==> config.mk <==
export PLATFORM = asap7
export DESIGN_NAME = div_unit
export DESIGN_NICKNAME = d
export VERILOG_FILES = /design/src/rtl/div_pkg.sv /design/src/rtl/div_special_decode.sv /design/src/rtl/div_unit.sv
export SDC_FILE = /design/constraint.sdc
export NUM_CORES = 1
export LEC_CHECK = 0
export BUFFER_PORTS_ARGS = -buffer_cell BUFx2_ASAP7_75t_R
export CAP_MARGIN = 20
export CORE_ASPECT_RATIO = 0.6
export CORE_MARGIN = 1
export CORE_UTILIZATION = 55
export CORNER = WC
export CTS_BUF_LIST = BUFx4_ASAP7_75t_R
export CTS_CLUSTER_SIZE = 14
export DETAILED_ROUTE_END_ITERATION = 8
export GPL_TIMING_DRIVEN = 0
export HOLD_SLACK_MARGIN = 3.0
export PLACE_DENSITY = 0.82
export SYNTH_ARGS = -nofsm -noshare
export SYNTH_HDL_FRONTEND = slang
export SYNTH_SLANG_ARGS = --single-unit
==> constraint.sdc <==
# times in ps, capacitances in fF
create_clock -name clk -period 790 [get_ports clk]
set_input_delay 237 -clock clk [delete_from_list [all_inputs] [get_ports clk]]
set_output_delay 237 -clock clk [all_outputs]
set_load 2 [all_outputs]
==> src/rtl/div_pkg.sv <==
// Shared definitions for the integer divide front-end.
// Holds the operation encoding, the FSM state enum, the decode payload
// passed from div_special_decode to div_unit, and a negate helper.
package div_pkg;

    localparam int unsigned DIV_XLEN = 32;

    // RISC-V M-extension divide/remainder encodings; bit 1 selects remainder,
    // bit 0 selects unsigned.
    typedef enum logic [1:0] {
        OP_DIV  = 2'b00,
        OP_DIVU = 2'b01,
        OP_REM  = 2'b10,
        OP_REMU = 2'b11
    } div_op_e;

    typedef enum logic [2:0] {
        S_IDLE  = 3'd0,
        S_ISSUE = 3'd1,
        S_WAIT  = 3'd2,
        S_DONE  = 3'd3,
        S_DRAIN = 3'd4
    } div_state_e;

    // Everything the FSM needs to capture on accept.
    typedef struct packed {
        logic                is_special;
        logic [DIV_XLEN-1:0] special_result;
        logic [DIV_XLEN-1:0] abs_a;
        logic [DIV_XLEN-1:0] abs_b;
        logic                neg_q;
        logic                neg_r;
    } div_decode_t;

    // Two's-complement negate when n is set.
    function automatic logic [DIV_XLEN-1:0] neg_if(input logic n,
                                                   input logic [DIV_XLEN-1:0] v);
        return n ? (~v + DIV_XLEN'(1)) : v;
    endfunction

endpackage

==> src/rtl/div_special_decode.sv <==
// Combinational request decode for div_unit.
// Detects divide-by-zero and signed overflow, produces their architectural
// result, and converts signed operands to magnitudes plus sign fixups.
// Ports:
//   op   : operation (div_op_e encoding)
//   rs1  : dividend
//   rs2  : divisor
//   dec  : decode payload (special flag/result, magnitudes, sign flags)
module div_special_decode
    import div_pkg::*;
(
    input  logic [1:0]          op,
    input  logic [DIV_XLEN-1:0] rs1,
    input  logic [DIV_XLEN-1:0] rs2,
    output div_decode_t         dec
);

    localparam logic [DIV_XLEN-1:0] MIN_NEG = {1'b1, {(DIV_XLEN-1){1'b0}}};

    logic w_signed;
    logic w_is_rem;
    logic w_div_zero;
    logic w_overflow;

    always_comb begin
        w_signed   = (div_op_e'(op) == OP_DIV) || (div_op_e'(op) == OP_REM);
        w_is_rem   = op[1];
        w_div_zero = (rs2 == '0);
        w_overflow = w_signed && (rs1 == MIN_NEG) && (rs2 == '1);

        dec                = '0;
        dec.is_special     = w_div_zero || w_overflow;
        // Divide-by-zero takes priority; overflow cannot coexist with rs2 == 0.
        if (w_div_zero) begin
            dec.special_result = w_is_rem ? rs1 : '1;
        end else if (w_overflow) begin
            dec.special_result = w_is_rem ? '0 : MIN_NEG;
        end
        dec.abs_a = neg_if(w_signed && rs1[DIV_XLEN-1], rs1);
        dec.abs_b = neg_if(w_signed && rs2[DIV_XLEN-1], rs2);
        dec.neg_q = w_signed && (rs1[DIV_XLEN-1] ^ rs2[DIV_XLEN-1]);
        dec.neg_r = w_signed && rs1[DIV_XLEN-1];
    end

endmodule

==> src/rtl/div_unit.sv <==
// RISC-V M-extension divide/remainder sequencer around an external unsigned
// base4_divider. Handles special cases locally, issues magnitudes to the
// divider, fixes up signs on return and presents a valid/ready result.
// Ports:
//   clk, rst                       : clock, synchronous active-high reset
//   in_valid/in_ready, op, rs1, rs2: request channel
//   flush                          : abort in-flight operation
//   out_valid/out_ready, result    : response channel
//   div_dividend/div_divisor/div_input_valid     : to base4_divider
//   div_quotient/div_remainder/div_output_valid  : from base4_divider
module div_unit
    import div_pkg::*;
#(
    parameter int unsigned XLEN = 32  // only 32 is supported
) (
    input  logic            clk,
    input  logic            rst,
    input  logic            in_valid,
    output logic            in_ready,
    input  logic [1:0]      op,
    input  logic [XLEN-1:0] rs1,
    input  logic [XLEN-1:0] rs2,
    input  logic            flush,
    output logic            out_valid,
    output logic [XLEN-1:0] result,
    input  logic            out_ready,
    output logic [XLEN-1:0] div_dividend,
    output logic [XLEN-1:0] div_divisor,
    output logic            div_input_valid,
    input  logic [XLEN-1:0] div_quotient,
    input  logic [XLEN-1:0] div_remainder,
    input  logic            div_output_valid
);

    div_state_e  r_state;
    logic        r_is_rem;
    logic        r_neg_q;
    logic        r_neg_r;
    div_decode_t w_dec;
    logic        w_accept;

    div_special_decode u_decode (
        .op  (op),
        .rs1 (rs1),
        .rs2 (rs2),
        .dec (w_dec)
    );

    // Ready is combinational so reset and flush block acceptance immediately.
    assign in_ready = (r_state == S_IDLE) && !rst && !flush;
    assign w_accept = in_valid && in_ready;

    // Sequencer FSM with registered outputs.
    always_ff @(posedge clk) begin
        if (rst) begin
            r_state         <= S_IDLE;
            r_is_rem        <= 1'b0;
            r_neg_q         <= 1'b0;
            r_neg_r         <= 1'b0;
            out_valid       <= 1'b0;
            result          <= '0;
            div_dividend    <= '0;
            div_divisor     <= '0;
            div_input_valid <= 1'b0;
        end else begin
            div_input_valid <= 1'b0;
            case (r_state)
                S_IDLE: begin
                    if (w_accept) begin
                        r_is_rem <= op[1];
                        r_neg_q  <= w_dec.neg_q;
                        r_neg_r  <= w_dec.neg_r;
                        if (w_dec.is_special) begin
                            result    <= w_dec.special_result;
                            out_valid <= 1'b1;
                            r_state   <= S_DONE;
                        end else begin
                            // Operands stay in these registers until the next accept.
                            div_dividend    <= w_dec.abs_a;
                            div_divisor     <= w_dec.abs_b;
                            div_input_valid <= 1'b1;
                            r_state         <= S_ISSUE;
                        end
                    end
                end
                S_ISSUE: begin
                    r_state <= flush ? S_DRAIN : S_WAIT;
                end
                S_WAIT: begin
                    if (div_output_valid) begin
                        if (flush) begin
                            r_state <= S_IDLE;
                        end else begin
                            result <= r_is_rem ? neg_if(r_neg_r, div_remainder)
                                               : neg_if(r_neg_q, div_quotient);
                            out_valid <= 1'b1;
                            r_state   <= S_DONE;
                        end
                    end else if (flush) begin
                        r_state <= S_DRAIN;
                    end
                end
                S_DONE: begin
                    if (flush || out_ready) begin
                        out_valid <= 1'b0;
                        r_state   <= S_IDLE;
                    end
                end
                S_DRAIN: begin
                    // The divider cannot be cancelled; swallow its response.
                    if (div_output_valid) begin
                        r_state <= S_IDLE;
                    end
                end
                default: begin
                    out_valid <= 1'b0;
                    r_state   <= S_IDLE;
                end
            endcase
        end
    end

endmodule

; Word level (Yosys, flattened, before mapping)
; Cells that the tools add are included.
[totals]
ff_bits = 104
latchBits = 0
mem_bits_rw = 0
romBits = 0
inputBits = 136
output_inout_bits = 99
word_cells = 90
memories = 0
[op_classes]
n_addsub = 4
n_mul = 0
div = 0
order_cmp = 0
eq_ne = 14
n_shift = 0
mux = 30
n_bitwise = 9
reduce_logical = 24
[op_table]
columns = op, n
row1 = $mux W32, 13
row2 = $add A32 B1 Y32 const B, 4
row3 = $not A32 Y32, 4
row4 = $eq A32 B32 Y1 const B, 2
row5 = $pmux W32 S2, 1
row6 = $logic_not A32 Y1, 1
row7 = $mux W3, 6
row8 = $pmux W3 S5, 1
row9 = $ne A2 B2 Y1 const B, 5
row10 = $logic_and A1 B1 Y1, 8
row11 = $eq A3 B2 Y1 const B, 2
row12 = $mux W1, 6
row13 = $reduce_and A6 Y1, 1
row14 = $reduce_and A5 Y1, 1
row15 = $mux W2, 2
row16 = $not A1 Y1, 4
row17 = $pmux W1 S4, 1
row18 = $reduce_and A4 Y1, 1
row19 = $eq A3 B1 Y1 const B, 1
row20 = $eq A3 B3 Y1 const B, 1
row21 = $logic_not A3 Y1, 1
row22 = $logic_or A1 B1 Y1, 3
row23 = $ne A3 B3 Y1 const B, 1
row24 = $reduce_and A3 Y1, 1
row25 = other kinds (9), 10

; Depth between registers and ports, before layout
; Gate-level depths: netlist (run 1).
[depth]
word_depth = 9
depth_mapped = 11
ltp_nobuf = 8

; Cells and area by module
; Synthesis (run 1) repeated with hierarchy kept, for this count alone.
[unflattened]
hier_cells = 1174
area_unflattened_um2 = 136.352
[by_module_without_submodules]
columns = mod, n_inst, cells_each, area_each_um2
row1 = div_unit, 1, 905, 106.463
row2 = div_special_decode, 1, 269, 29.889

; Worst setup path after synthesis (run 1)
; Ideal clock, no wire load.
[synth_path]
path_type = input to register
startpoint = input port rs2[3]
endpoint = register div_divisor[29]
t_arrival_ps = 684.9
setup_slack_ps = 77.8
path_stages = 9
n_path_buf = 2
cell_sequence = OR4x1 > OR5x1 > BUFx3 > OR3x1 > OR2x2 > OA21x2 > XOR2x2 > OA211x2 > BUFx3
[synth_between]
elab_chain_len = 5
elab_cells_between_ends = 9
cone_classes = add/sub (1) / eq/ne (1) / mux (1) / bitwise (2) / reduce/logical (4)
[synth_lines]
columns = element, line
row1 = "start, declared", div_unit.sv:22  ; input logic [XLEN-1:0] rs2,
row2 = "parallel branches: the longest is 5 deep, another holds $add A32 B1 Y32", -
row3 = "end signal, assigned", div_unit.sv:80  ; div_divisor <= w_dec.abs_b;
row4 = "end, declared", div_unit.sv:28  ; output logic [XLEN-1:0] div_divisor,
; Several ways; the timed one is not identified.
; A chain may end at the register's enable or synchronous reset.

; Final worst setup path (run 1)
[layout_path]
startpoint = input port rs1[1]
endpoint = register div_dividend[12]
[layout_between]
elab_chain_len = 6
elab_cells_between_ends = 9
cone_classes = add/sub (1) / eq/ne (1) / mux (1) / bitwise (2) / reduce/logical (4)
[layout_lines]
columns = element, line
row1 = "start, declared", div_unit.sv:21  ; input logic [XLEN-1:0] rs1,
row2 = "parallel branches: the longest is 6 deep, another holds $add A32 B1 Y32", -
row3 = "end signal, assigned", div_unit.sv:79  ; div_dividend <= w_dec.abs_a;
row4 = "end, declared", div_unit.sv:27  ; output logic [XLEN-1:0] div_dividend,
; Several ways; the timed one is not identified.

==> summary.json, run 1 <==
{
  "outcome": "finished clean",
  "cts_root_buf": "BUFx4_ASAP7_75t_R",
  "crit_path_max_fanout": 10,
  "io_pins": 235,
  "detail_route.wl_per_cell_um": 2.57,
  "synth_async_sr_flop_share_pct": 0,
  "grt_pass1_vias": 9937,
  "vias": 11500,
  "gr-total-overflow": 0,
  "floorplan.die_area_um2": 300,
  "cell_area_after_technology_mapping_um2": 128,
  "grt_pass1_wl_um": 5400,
  "critPathTopFamily": "simple AND/OR/NAND/NOR gates",
  "nets": 1481,
  "track_usage_pct": 14.3,
  "number_of_hold_buffers_added_after_cts": 0,
  "layoutNonFillerInstCount": 1436,
  "floorplan.rows": 43,
  "synth-seq-cells": 104,
  "max_stage_delay_ps": 75,
  "numCtsBuffers": 9,
  "grt_setup_unrepaired": "false",
  "ys_seq_area_share_pct": 23.6,
  "timing.critical_path.cells": "BUFx2, OR3x1, OR5x1, BUFx2, NOR3x1, AOI22x1, NAND2x1, BUFx3, BUFx2, OA211x2, BUFx2",
  "worst-r2r-setup-slack_ps": 191,
  "insertedDiodeCount": 0,
  "netlist-cell-type-count": 33,
  "gp_congestion": 0.609,
  "cp.required_ps": 870,
  "post_route_cells_drive_above_1_share_pct": 56.9,
  "floorplan.initialDensity_pct": 56.2,
  "share_clk_of_total_power_pct": 21.3,
  "worst_clock_skew_ps": 7.27,
  "cts_resized": 0,
  "drtPass1Iterations": 4,
  "tritoncts_num_sinks": 104,
  "drt-total-wl_um": 3690,
  "drt-initial-drc-count": 266,
  "post-place-cells": 1420,
  "hold_path_class": "flop to flop",
  "multi_input_comb_area_um2": 81.6,
  "ant_nets": 0,
  "layout-area-overhead-vs-synth_pct": 16.5,
  "dr_wl_m3_um": 1380,
  "arrival_ps": 797,
  "synthAdderAreaFrac_pct": 0,
  "maxCapViolations": 0,
  "worst-setup-path-type": "primary input to flop",
  "power_density_nw_per_um2": 2090,
  "syn-instance-count": 1103,
  "yosys_warnings": 1,
  "cts_tree": "done",
  "finalCriticalPeriod_ps": 717,
  "place.detailed.hpwl_um": 3080,
  "m2_wl_um": 1390,
  "drc": 0,
  "port_buffers": 231,
  "switching_share_pct": 31.6,
  "die_x_um": 21.7,
  "final_max_slew_viol_count": 0,
  "placeableCoreArea_um2": 228,
  "intPower_uw": 212,
  "synthesis.nets": 1239,
  "vdd_drop_max_mv": 0.950,
  "cts_buffer_depth": 2,
  "period_share_pct": 90.7,
  "filler_cell_count": 1242,
  "mean_cell_area_of_the_mapped_netlist_um2": 0.116,
  "worst_skew_pair.late_latency_ps": 101,
  "netSwitchingPower_uw": 98.5,
  "grt_max_degree": 19,
  "vias_per_cell": 8.03,
  "endpoints_failing_hold": 0,
  "final-seq-area_um2": 30.3,
  "critical_path.slowest_cell": "OR5x1_ASAP7_75t_R",
  "cts_htree_levels": 3,
  "wl_m4_um": 740,
  "synth-simple-area-share_pct": 19.2,
  "leakage_uw": 2.05,
  "reg_clk_slew_reported_paths_ps": 50,
  "critPathLaunchType": "primary input",
  "fraction_of_the_mapped_netlist_area_in_compound_gates_pct": 29.7,
  "maxClockFrequency_mhz": 1400,
  "die_h_um": 13.8,
  "most_common_cell_type_on_the_critical_path": "BUFx2_ASAP7_75t_R",
  "worst_case_headroom_to_the_max_slew_limit_pct": 60.9,
  "tightest_slew_ps": 125,
  "utilization_of_the_core_after_routing_pct": 65.5,
  "setup-violations-final": 0,
  "synth_comb_area_leader": "compound AO/OA/AOI/OAI gates",
  "share_comb_of_total_power_pct": 35.9,
  "synth_xor_area_share_pct": 14.8,
  "seq_power_share_pct": 42.8,
  "post-cts-setup-buffer-count": 0,
  "worstPathBufferInverterCount": 5,
  "synth-main-ff-cell": "DFFHQNx1_ASAP7_75t_R",
  "worst_setup_path_end_kind": "flop"
}
[per-stage QoR]
stage / hold slack [ps] / setup WS [ps] / cell area (um^2) / setup TNS, ps / total power (uW)
after floorplan: 82.5 / 77.8 / 128 / 0 / 218
after global placement: 86.4 / -19.7 / 148 / -247 / 249
after detailed placement: 87.4 / -23.6 / 148 / -312 / 250
after CTS: 89.2 / 85.6 / 149 / 0 / 311
after global routing: 94.1 / 65.4 / 149 / 0 / 320
final: 90.5 / 73.2 / 149 / 0 / 312
[cells in the mapped netlist (13+ instances only)]
cell | number | area share (%)
AND2x2_ASAP7_75t_R | 25 | 1.7
AND3x1_ASAP7_75t_R | 20 | 1.4
AND4x1_ASAP7_75t_R | 13 | 1.0
AO21x1_ASAP7_75t_R | 97 | 6.6
BUFx2_ASAP7_75t_R | 134 | 7.6
DFFHQNx1_ASAP7_75t_R | 104 | 24
INVx1_ASAP7_75t_R | 125 | 4.3
NAND2x1_ASAP7_75t_R | 53 | 3.6
NOR2x1_ASAP7_75t_R | 17 | 1.2
OA211x2_ASAP7_75t_R | 88 | 8.0
OA21x2_ASAP7_75t_R | 113 | 9.0
OR2x2_ASAP7_75t_R | 22 | 1.5
OR3x1_ASAP7_75t_R | 55 | 3.8
OR4x1_ASAP7_75t_R | 36 | 2.9
XNOR2x2_ASAP7_75t_R | 64 | 8.0
XOR2x2_ASAP7_75t_R | 54 | 6.8
[logic make-up after synthesis]
| family | count (synthesis) |
|---|---|
| AOI/OAI and AO/OA | 350 |
| xor gates and xnor gates | 118 |
| buffers and inverters | 270 |
| DFF | 104 |
| and+or+nand+nor | 261 |
[layout by cell type, fill, tap and decap left out, types with 53 or more instances in the layout]
master                  n
XNOR2x2_ASAP7_75t_R    64
OA21x2_ASAP7_75t_R    113
OR3x1_ASAP7_75t_R      55
BUFx2_ASAP7_75t_R     365
DFFHQNx1_ASAP7_75t_R  104
INVx1_ASAP7_75t_R     125
XOR2x2_ASAP7_75t_R     54
NAND2x1_ASAP7_75t_R    53
AO21x1_ASAP7_75t_R     97
OA211x2_ASAP7_75t_R    88
[power groups by stage]
| stage | registers, uW | logic [uW] | clock network, uW |
|---|---|---|---|
| after floorplan | 139 | 79.2 | 0 |
| after global routing | 134 | 116 | 69.7 |
| final | 134 | 112 | 66.6 |
| after detailed placement | 139 | 111 | 0 |
| after CTS | 134 | 111 | 66.5 |
| after global placement | 139 | 110 | 0 |
[cell type report]
class,count,area share (%)
timing repair buffer,231,11.3
tap,86,1.68
multi-input combinational,729,54.6
clock inverter,7,0.605
inverter,126,3.70
sequential,104,20.3
buffer,144,7.20
clock buffer,9,0.615
[flip-flops by register name, summed over array words and instances, names as in the netlist]
name and flops:
div_dividend 32, div_divisor 32, div_input_valid 1, out_valid 1, r_is_rem 1, r_neg_q 1, r_neg_r 1, r_state 3
result 32
[metal layers]
| layer | share of wire [%] | up-vias | track usage (%) |
|---|---|---|---|
| M5 | 4.8 | 0 | 4.22 |
| M2 | 38 | 5963 | 37.3 |
| M3 | 37 | 1145 | 21.7 |
| M7 | 0 | - | 0 |
| M1 | - | 4236 | - |
| M4 | 20 | 182 | 7.84 |
| M6 | 0 | 0 | 0 |
[worst paths after layout]
kind | from | to | depth (start not counted)
worst min-delay path | result[29] | result[29] | 1
worst max-delay path | rs1[1] | div_dividend[12] | 11
worst min register to register | result[29] | result[29] | 1
worst max register to register | r_state[1] | result[6] | 9
Power figures use the tool's default switching activity.
==> run 2: changes to the inputs <==
--- a/config.mk
+++ b/config.mk
@@ -5,6 +5,7 @@
 export SDC_FILE = /design/constraint.sdc
 export NUM_CORES = 1
 export LEC_CHECK = 0
+export ABC_AREA = 1
 export BUFFER_PORTS_ARGS = -buffer_cell BUFx2_ASAP7_75t_R
 export CAP_MARGIN = 20
 export CORE_ASPECT_RATIO = 0.6
@@ -16,7 +17,7 @@
 export DETAILED_ROUTE_END_ITERATION = 8
 export GPL_TIMING_DRIVEN = 0
 export HOLD_SLACK_MARGIN = 3.0
-export PLACE_DENSITY = 0.82
+export PLACE_DENSITY = 0.81
 export SYNTH_ARGS = -nofsm -noshare
 export SYNTH_HDL_FRONTEND = slang
 export SYNTH_SLANG_ARGS = --single-unit
==> run 2 against run 1 <==
  * Largest cell class unchanged
  * Sequential power is 18% higher
  * Critical path depth increased by 2
  * Synthesized cell count rose by 24%
  * Hold slack got worse by 12 ps
  * Combinational power grew 130%
==> summary.json, run 2 <==
{
  "vias": {"value": 13200, "change": "+14%"},
  "arrival": {"value": 727, "unit": "ps", "change": "-70 ps"},
  "numCtsBuffers": {"value": 9, "change": "unchanged"},
  "reg_clk_slew_reported_paths": {"value": 47, "unit": "ps", "change": "-3 ps"},
  "die_h": {"value": 14.7, "unit": "um", "change": "+6.6%"},
  "grt_setup_unrepaired": "false",
  "share_of_the_synthesized_area_in_the_top_cell_type": {"value": 20.4, "unit": "%", "change": "-3.3 points"},
  "place.detailed.hpwl": {"value": 3620, "unit": "um", "change": "+18%"},
  "cts_buffer_depth": {"value": 2, "change": "unchanged"},
  "vdd_drop_max": {"value": 1.30, "unit": "mV", "change": "+37%"},
  "share_comb_of_total_power": {"value": 54.3, "unit": "%", "change": "+18 points"},
  "placeableCoreArea": {"value": 263, "unit": "um^2", "change": "+15%"},
  "cp.required": {"value": 870, "unit": "ps", "change": "about the same"},
  "io_pins": {"value": 235, "change": "unchanged"},
  "nets": {"value": 1742, "change": "+18%"},
  "cell_area_after_technology_mapping": {"value": 149, "unit": "um^2", "change": "+16%"},
  "setup-violations-final": {"value": 0, "change": "unchanged"},
  "outcome": "finished clean",
  "synthesis.nets": {"value": 1501, "change": "+21%"},
  "synth-simple-area-share": {"value": 31.8, "unit": "%", "change": "+13 points"},
  "hold_path_class": "flop to flop",
  "pre_cts_slack": {"value": 38.4, "unit": "ps", "change": "+62.0 ps"},
  "maxCapViolations": {"value": 0, "change": "unchanged"},
  "synth-main-ff-cell": "DFFHQNx1_ASAP7_75t_R",
  "power_density": {"value": 2840, "unit": "nW/um^2", "change": "+36%"},
  "period_share": {"value": 82.0, "unit": "%", "change": "-8.8 points"},
  "drt-total-wl": {"value": 4230, "unit": "um", "change": "+15%"},
  "die_x": {"value": 23.2, "unit": "um", "change": "+7.0%"},
  "drtPass1Iterations": {"value": 4, "change": "unchanged"},
  "worst_setup_path_end_kind": "flop",
  "detail_route.wl_per_cell": {"value": 2.49, "unit": "um", "change": "-3.2%"},
  "floorplan.rows": {"value": 46, "change": "+7.0%"},
  "grt_max_degree": {"value": 17, "change": "-2"},
  "finalCriticalPeriod": {"value": 647, "unit": "ps", "change": "-69.3 ps"},
  "yosys-top-cells-area": "DFFHQNx1_ASAP7_75t_R, NOR2x1_ASAP7_75t_R, AOI21x1_ASAP7_75t_R",
  "drc": {"value": 0, "change": "unchanged"},
  "post_route_cells_drive_above_1_share": {"value": 34.3, "unit": "%", "change": "-23 points"},
  "grt_pass1_wl": {"value": 6190, "unit": "um", "change": "+15%"},
  "crit_path_max_fanout": {"value": 10, "change": "unchanged"},
  "vias_per_cell": {"value": 7.75, "change": "-3.4%"},
  "share_clk_of_total_power": {"value": 12.8, "unit": "%", "change": "-8.5 points"},
  "synth_xor_area_share": {"value": 7.33, "unit": "%", "change": "-7.4 points"},
  "filler_cell_count": {"value": 1503, "change": "+21%"},
  "gr-total-overflow": {"value": 0, "change": "unchanged"},
  "dr_wl_m3": {"value": 1550, "unit": "um", "change": "+13%"},
  "ant_nets": {"value": 0, "change": "unchanged"},
  "synth-seq-cells": {"value": 104, "change": "unchanged"},
  "synth_top_cells_by_count": "INVx1_ASAP7_75t_R, NOR2x1_ASAP7_75t_R, NAND2x1_ASAP7_75t_R, AOI21x1_ASAP7_75t_R, OA21x2_ASAP7_75t_R",
  "worst_clock_skew": {"value": 8.08, "unit": "ps", "change": "+0.804 ps"},
  "maxClockFrequency": {"value": 1540, "unit": "MHz", "change": "+11%"},
  "intPower": {"value": 276, "unit": "uW", "change": "+30%"},
  "final_max_slew_viol_count": {"value": 0, "change": "unchanged"},
  "mean_cell_area_of_the_mapped_netlist": {"value": 0.109, "unit": "um^2", "change": "-6.3%"},
  "wl_m4": {"value": 819, "unit": "um", "change": "+11%"},
  "seq_power_share": {"value": 32.9, "unit": "%", "change": "-9.9 points"},
  "insertedDiodeCount": {"value": 0, "change": "unchanged"},
  "synth_async_sr_flop_share": {"value": 0, "unit": "%", "change": "unchanged"},
  "worst_skew_pair.late_latency": {"value": 105, "unit": "ps", "change": "+4 ps"},
  "cts_tree": "done",
  "port_buffers": {"value": 230, "change": "-0.43%"},
  "syn-instance-count": {"value": 1365, "change": "+24%"},
  "critPathLaunchType": "primary input",
  "tritoncts_num_sinks": {"value": 104, "change": "unchanged"},
  "largest_registers": "div_dividend (32), div_divisor (32), result (32)",
  "cts_resized": {"value": 0, "change": "unchanged"},
  "worst-setup-path-type": "primary input to flop",
  "gp_congestion": {"value": 0.637, "change": "+4.6%"},
  "cts_root_buf": "BUFx4_ASAP7_75t_R",
  "drt-initial-drc-count": {"value": 200, "change": "-25%"},
  "fin_ws": {"value": 143, "unit": "ps", "change": "+69.3 ps"},
  "fraction_of_the_mapped_netlist_area_in_compound_gates": {"value": 31.2, "unit": "%", "change": "+1.5 points"},
  "worst_case_headroom_to_the_max_slew_limit": {"value": 49.9, "unit": "%", "change": "-11 points"},
  "leakage": {"value": 2.11, "unit": "uW", "change": "+2.7%"},
  "endpoints_failing_hold": {"value": 0, "change": "unchanged"},
  "tightest_slew": {"value": 160, "unit": "ps", "change": "+35.1 ps"},
  "final.setup.tns": {"value": 0, "unit": "ps", "change": "unchanged"},
  "post-cts-setup-buffer-count": {"value": 0, "change": "unchanged"},
  "yosys_warnings": {"value": 1, "change": "unchanged"},
  "grt_pass1_vias": {"value": 11500, "change": "+16%"},
  "cts_htree_levels": {"value": 3, "change": "unchanged"},
  "layout-area-overhead-vs-synth_pct": 14.0,
  "commonest_cells_after_routing_fill_and_taps_aside": "BUFx2_ASAP7_75t_R, INVx1_ASAP7_75t_R, NOR2x1_ASAP7_75t_R",
  "ys_seq_area_share": {"value": 20.4, "unit": "%", "change": "-3.3 points"},
  "layout_commonest_cell": "BUFx2_ASAP7_75t_R",
  "synthAdderAreaFrac": {"value": 0, "unit": "%", "change": "unchanged"},
  "floorplan.initialDensity": {"value": 56.6, "unit": "%", "change": "+0.40 points"},
  "netSwitchingPower": {"value": 203, "unit": "uW", "change": "+110%"},
  "number_of_hold_buffers_added_after_cts": {"value": 0, "change": "unchanged"},
  "switching_share": {"value": 42.2, "unit": "%", "change": "+11 points"},
  "netlist-cell-type-count": {"value": 37, "change": "+12%"},
  "yosys.area.top_type": "DFFHQNx1_ASAP7_75t_R",
  "track_usage": {"value": 14.8, "unit": "%", "change": "+0.49 points"},
  "floorplan.die_area": {"value": 342, "unit": "um^2", "change": "+14%"},
  "m2_wl": {"value": 1680, "unit": "um", "change": "+21%"},
  "utilization_of_the_core_after_routing": {"value": 64.5, "unit": "%", "change": "-0.96 points"},
  "synth_comb_area_leader": "simple AND/OR/NAND/NOR gates"
}
[run 2: changes by cell type after synthesis, sizes merged, moves of 14 or more]
| cell | delta |
|---|---|
| NOR2 | +181 |
| OR2 | -14 |
| INV | +71 |
| OR3 | -43 |
| OAI21 | +77 |
| OA211 | -86 |
| OR4 | -34 |
| AOI21 | +122 |
| NAND2 | +113 |
| NAND3 | +23 |
| BUF | -84 |
| XNOR2 | -45 |
| AND2 | +26 |
[run 2: cells by family after synthesis]
logic type | Yosys count
AOI/OAI and AO/OA | 433
xor gates and xnor gates | 68
buffers and inverters | 257
DFF | 104
and+or+nand+nor | 503
[run 2: cell type report]
type	count	area, um^2	share of cell area (%)
Buffer	60	5.03	2.97
Inverter	197	8.68	5.11
Timing Repair Buffer	230	16.8	9.89
Sequential cell	104	30.3	17.9
Clock inverter	6	0.452	0.266
Clock buffer	9	0.919	0.542
Tap cell	92	2.68	1.58
Multi-Input combinational cell	1004	105	61.8
[run 2: metal layers]
metal | part of all wire (%) | GRT usage (%) | vias up
M1 | - | - | 4860
M2 | 40 | 39.2 | 6897
M3 | 37 | 22.4 | 1243
M4 | 19 | 7.86 | 193
M5 | 4.3 | 3.68 | 2
M6 | 0 | 0 | 0
M7 | 0 | 0 | -
[run 2: critical path, stage by stage]
cell	delay (ps)
BUFx2_ASAP7_75t_R	33
NOR2x1_ASAP7_75t_R	36
NAND2x1_ASAP7_75t_R	37
NOR2x1_ASAP7_75t_R	39
AND2x2_ASAP7_75t_R	50
NAND3x1_ASAP7_75t_R	31
NOR2x1_ASAP7_75t_R	27
NOR2x1_ASAP7_75t_R	40
NAND2x1_ASAP7_75t_R	29
BUFx3_ASAP7_75t_R	47
BUFx3_ASAP7_75t_R	49
AO21x1_ASAP7_75t_R	44
AOI21x1_ASAP7_75t_R	20
[run 2: worst paths after layout]
path	start	end	slack, ps	cells after the start
setup / recovery	rs1[0]	div_dividend[17]	143	13
setup reg to reg	r_state[1]	result[16]	209	10
hold reg to reg	div_dividend[24]	div_dividend[24]	79	1
hold / removal	div_dividend[24]	div_dividend[24]	79	1
[run 2: metrics by stage]
stage          area, um^2  cells  hold WS (ps)  total power (uW)
2_1_floorplan         149   1365          75.6               360
3_3_place_gp          168   1687          78.2               419
3_5_place_dp          168   1687          78.2               422
4_1_cts               170   1702          79.2               478
5_1_grt               170   1702          82.4               496
6_report              170   1702          78.6               481
[run 2: power by group through the flow]
stage / clock [uW] / combinational (uW) / sequential (uW)
after floorplan: 0 / 197 / 163
final: 61.4 / 261 / 158
after detailed placement: 0 / 258 / 164
after global routing: 65.4 / 271 / 159
after CTS: 61.0 / 258 / 158
after global placement: 0 / 255 / 164
==> run 3: changes to the inputs <==
--- a/config.mk
+++ b/config.mk
@@ -10,14 +10,14 @@
 export CAP_MARGIN = 20
 export CORE_ASPECT_RATIO = 0.6
 export CORE_MARGIN = 1
-export CORE_UTILIZATION = 55
+export CORE_UTILIZATION = 52
 export CORNER = WC
 export CTS_BUF_LIST = BUFx4_ASAP7_75t_R
 export CTS_CLUSTER_SIZE = 14
 export DETAILED_ROUTE_END_ITERATION = 8
 export GPL_TIMING_DRIVEN = 0
 export HOLD_SLACK_MARGIN = 3.0
-export PLACE_DENSITY = 0.81
+export PLACE_DENSITY = 0.8
 export SYNTH_ARGS = -nofsm -noshare
 export SYNTH_HDL_FRONTEND = slang
 export SYNTH_SLANG_ARGS = --single-unit
==> constraint.sdc (replaced) <==
# times in ps, capacitances in fF
create_clock -name clk -period 570 [get_ports clk]
set_input_delay 171 -clock clk [delete_from_list [all_inputs] [get_ports clk]]
set_output_delay 171 -clock clk [all_outputs]
set_load 2 [all_outputs]
==> run 3 against run 2 <==
  * Combinational power grew 39%
  * Die area grew 5.1%
  * Via count shrank 0.34%
  * Global-route usage shrank 0.81 points
  * Critical path type unchanged
  * Non-clock buffer count grew 7
==> summary.json, run 3 (synthesis gave the netlist of run 2 again) <==
{
  "seq_power_share": {"value": 33.0, "unit": "%", "change": "about the same"},
  "port_buffers": {"value": 230, "change": "unchanged"},
  "worst-setup-path-type": "primary input to flop",
  "share_comb_of_total_power": {"value": 54.8, "unit": "%", "change": "+0.5 points"},
  "endpoints_failing_hold": {"value": 0, "change": "unchanged"},
  "floorplan.initialDensity": {"value": 52.8, "unit": "%", "change": "-3.8 points"},
  "drc": {"value": 0, "change": "unchanged"},
  "io_pins": {"value": 235, "change": "unchanged"},
  "cts_tree": "done",
  "gr-total-overflow": {"value": 0, "change": "unchanged"},
  "floorplan.rows": {"value": 48, "change": "+4.3%"},
  "commonest_cells_after_routing_fill_and_taps_aside": "BUFx2_ASAP7_75t_R, INVx1_ASAP7_75t_R, NOR2x1_ASAP7_75t_R",
  "place.detailed.hpwl": {"value": 3640, "unit": "um", "change": "+0.34%"},
  "final_max_slew_viol_count": {"value": 0, "change": "unchanged"},
  "vias": {"value": 13200, "change": "-0.34%"},
  "grt_pass1_wl": {"value": 6220, "unit": "um", "change": "+0.52%"},
  "post_route_cells_drive_above_1_share": {"value": 34.7, "unit": "%", "change": "+0.37 points"},
  "outcome": "finished clean",
  "detail_route.wl_per_cell": {"value": 2.48, "unit": "um", "change": "-0.18%"},
  "track_usage": {"value": 14.0, "unit": "%", "change": "-0.81 points"},
  "drtPass1Iterations": {"value": 4, "change": "unchanged"},
  "timing.hold.worst_endpoint": "div_divisor[5]",
  "crit_path_max_fanout": {"value": 10, "change": "unchanged"},
  "m2_wl": {"value": 1700, "unit": "um", "change": "+1.4%"},
  "tritoncts_num_sinks": {"value": 104, "change": "unchanged"},
  "maxClockFrequency_mhz": 1760,
  "die_h": {"value": 15.1, "unit": "um", "change": "+2.5%"},
  "worst_clock_skew": {"value": 9.51, "unit": "ps", "change": "+1.44 ps"},
  "layout-area-overhead-vs-synth_pct": 14.5,
  "reg2reg_depth": {"value": 10, "change": "unchanged"},
  "setup-violations-final": {"value": 0, "change": "unchanged"},
  "vias_per_cell": {"value": 7.68, "change": "-0.92%"},
  "placeableCoreArea": {"value": 282, "unit": "um^2", "change": "+7.3%"},
  "ant_nets": {"value": 0, "change": "unchanged"},
  "worstHoldPathCells": {"value": 1, "change": "unchanged"},
  "maxCapViolations": {"value": 0, "change": "unchanged"},
  "worst_r2r_endpoint": "result[17]",
  "grt_pass1_vias": {"value": 11400, "change": "-0.79%"},
  "worst_case_headroom_to_the_max_slew_limit": {"value": 53.3, "unit": "%", "change": "+3.4 points"},
  "cts_root_buf": "BUFx4_ASAP7_75t_R",
  "insertedDiodeCount": {"value": 0, "change": "unchanged"},
  "die_x": {"value": 23.8, "unit": "um", "change": "+2.6%"},
  "gp_congestion": {"value": 0.651, "change": "+2.1%"},
  "timing.critical_path.from": "rs1[0]",
  "grt_setup_unrepaired": "false",
  "hp-start": "div_divisor[5]",
  "wl_m4": {"value": 794, "unit": "um", "change": "-3.1%"},
  "netSwitchingPower": {"value": 279, "unit": "uW", "change": "+37%"},
  "dr_wl_m3": {"value": 1550, "unit": "um", "change": "+0.26%"},
  "cp.required": {"value": 644, "unit": "ps", "change": "-226 ps"},
  "worst-r2r-setup-slack": {"value": 32, "unit": "ps", "change": "-176 ps"},
  "largest_registers": "div_dividend (32), div_divisor (32), result (32)",
  "worst_setup_path_end_kind": "flop",
  "intPower": {"value": 383, "unit": "uW", "change": "+39%"},
  "power_density": {"value": 3900, "unit": "nW/um^2", "change": "+37%"},
  "floorplan.die_area": {"value": 360, "unit": "um^2", "change": "+5.1%"},
  "nets": {"value": 1749, "change": "+0.40%"},
  "arrival": {"value": 641, "unit": "ps", "change": "-86 ps"},
  "hold_path_class": "flop to flop",
  "reg_clk_slew_reported_paths": {"value": 45, "unit": "ps", "change": "-2 ps"},
  "max_stage_delay": {"value": 49, "unit": "ps", "change": "about the same"},
  "cts_buffer_depth": {"value": 2, "change": "unchanged"},
  "worst_skew_pair.late_latency": {"value": 101, "unit": "ps", "change": "-4 ps"},
  "grt_max_degree": {"value": 16, "change": "-1"},
  "finalCriticalPeriod_ps": 567,
  "utilization_of_the_core_after_routing": {"value": 60.4, "unit": "%", "change": "-4.1 points"},
  "drt-total-wl": {"value": 4250, "unit": "um", "change": "+0.40%"},
  "tightest_slew": {"value": 150, "unit": "ps", "change": "-10.7 ps"},
  "share_clk_of_total_power": {"value": 12.2, "unit": "%", "change": "-0.6 points"},
  "layout_commonest_cell": "BUFx2_ASAP7_75t_R",
  "totalPowerFinal": {"value": 664, "unit": "uW", "change": "+38%"},
  "timing.critical_path.cells": "BUFx2, NOR2x1, NAND2x1, NOR2x2, AND2x2, NAND3x1, NOR2x1, NOR2x2, NAND2x1, BUFx3, BUFx3, AO21x1, AOI21x1",
  "leakage": {"value": 2.13, "unit": "uW", "change": "+0.95%"},
  "critical_path.slowest_cell": "BUFx3_ASAP7_75t_R",
  "numCtsBuffers": {"value": 9, "change": "unchanged"},
  "switching_share": {"value": 42.0, "unit": "%", "change": "-0.18 points"},
  "rr_startpoint": "r_state[0]",
  "drt-initial-drc-count": {"value": 156, "change": "-22%"},
  "vdd_drop_max": {"value": 1.92, "unit": "mV", "change": "+47%"},
  "cts_htree_levels": {"value": 3, "change": "unchanged"},
  "period_share_pct": 99.4,
  "critPathLaunchType": "primary input"
}
==> run 3: worst max path at each step <==
stage | end | slack [ps] | cells past startpoint
6_report | div_divisor[31] | 3 | 13
5_1_grt | div_divisor[31] | 1 | 13
2_1_floorplan | result[12] | 0.9 | 12
3_3_place_gp | div_dividend[0] | -106 | 12
3_5_place_dp | div_dividend[0] | -110 | 12
4_1_cts | div_divisor[31] | 1 | 13
==> run 3: stage by stage <==
step | setup slack, ps | std cells | area (um^2) | hold slack, ps | setup TNS [ps]
2_1_floorplan | 0.930 | 1365 | 149 | 75.6 | 0
3_3_place_gp | -106 | 1691 | 168 | 77.9 | -8232
3_5_place_dp | -110 | 1691 | 168 | 79.4 | -8678
4_1_cts | 1.26 | 1705 | 170 | 79.7 | 0
5_1_grt | 1.44 | 1712 | 170 | 82.9 | 0
6_report | 3.29 | 1712 | 170 | 78.7 | 0
==> run 3: repair_timing <==
| item | CTS | global route |
|---|---|---|
| gates resized for setup | 0 | 9 |
| setup endpoints to repair | 2 | 44 |
| hold buffers | 0 | 0 |
| setup buffers | 0 | 7 |
| pin swaps | 1 | 5 |
==> run 3: final cells by class <==
class / count / area, um^2
Tap cell: 96 / 2.80
Sequential cell: 104 / 30.3
Clock buffer: 9 / 0.919
Fill cell: 1600 / 112
Multi-Input combinational cell: 1004 / 105
Timing Repair Buffer: 237 / 17.3
Buffer: 60 / 5.21
Clock inverter: 5 / 0.335
Inverter: 197 / 8.69
==> run 3: power by group through the flow <==
stage          Clock [uW]  Combinational [uW]  Sequential [uW]
5_1_grt              86.6                 378              220
3_5_place_dp            0                 357              227
6_report             81.3                 364              219
3_3_place_gp            0                 354              227
2_1_floorplan           0                 273              226
4_1_cts              81.8                 358              219
==> run 3: metal layers <==
layer  vias up  part of all wire, %  GRT usage [%]
M1        4873                    -              -
M2        6858                   40           37.6
M3        1221                   37           21.5
M4         192                   19           6.54
M5           4                  4.6           3.65
M6           2                    0              0
M7           -                0.024              0
==> run 3: critical path, delay by kind of cell <==
family	cells	cell delay, ps
compound gates	2	62
simple gates	8	272
buf+inv	3	127
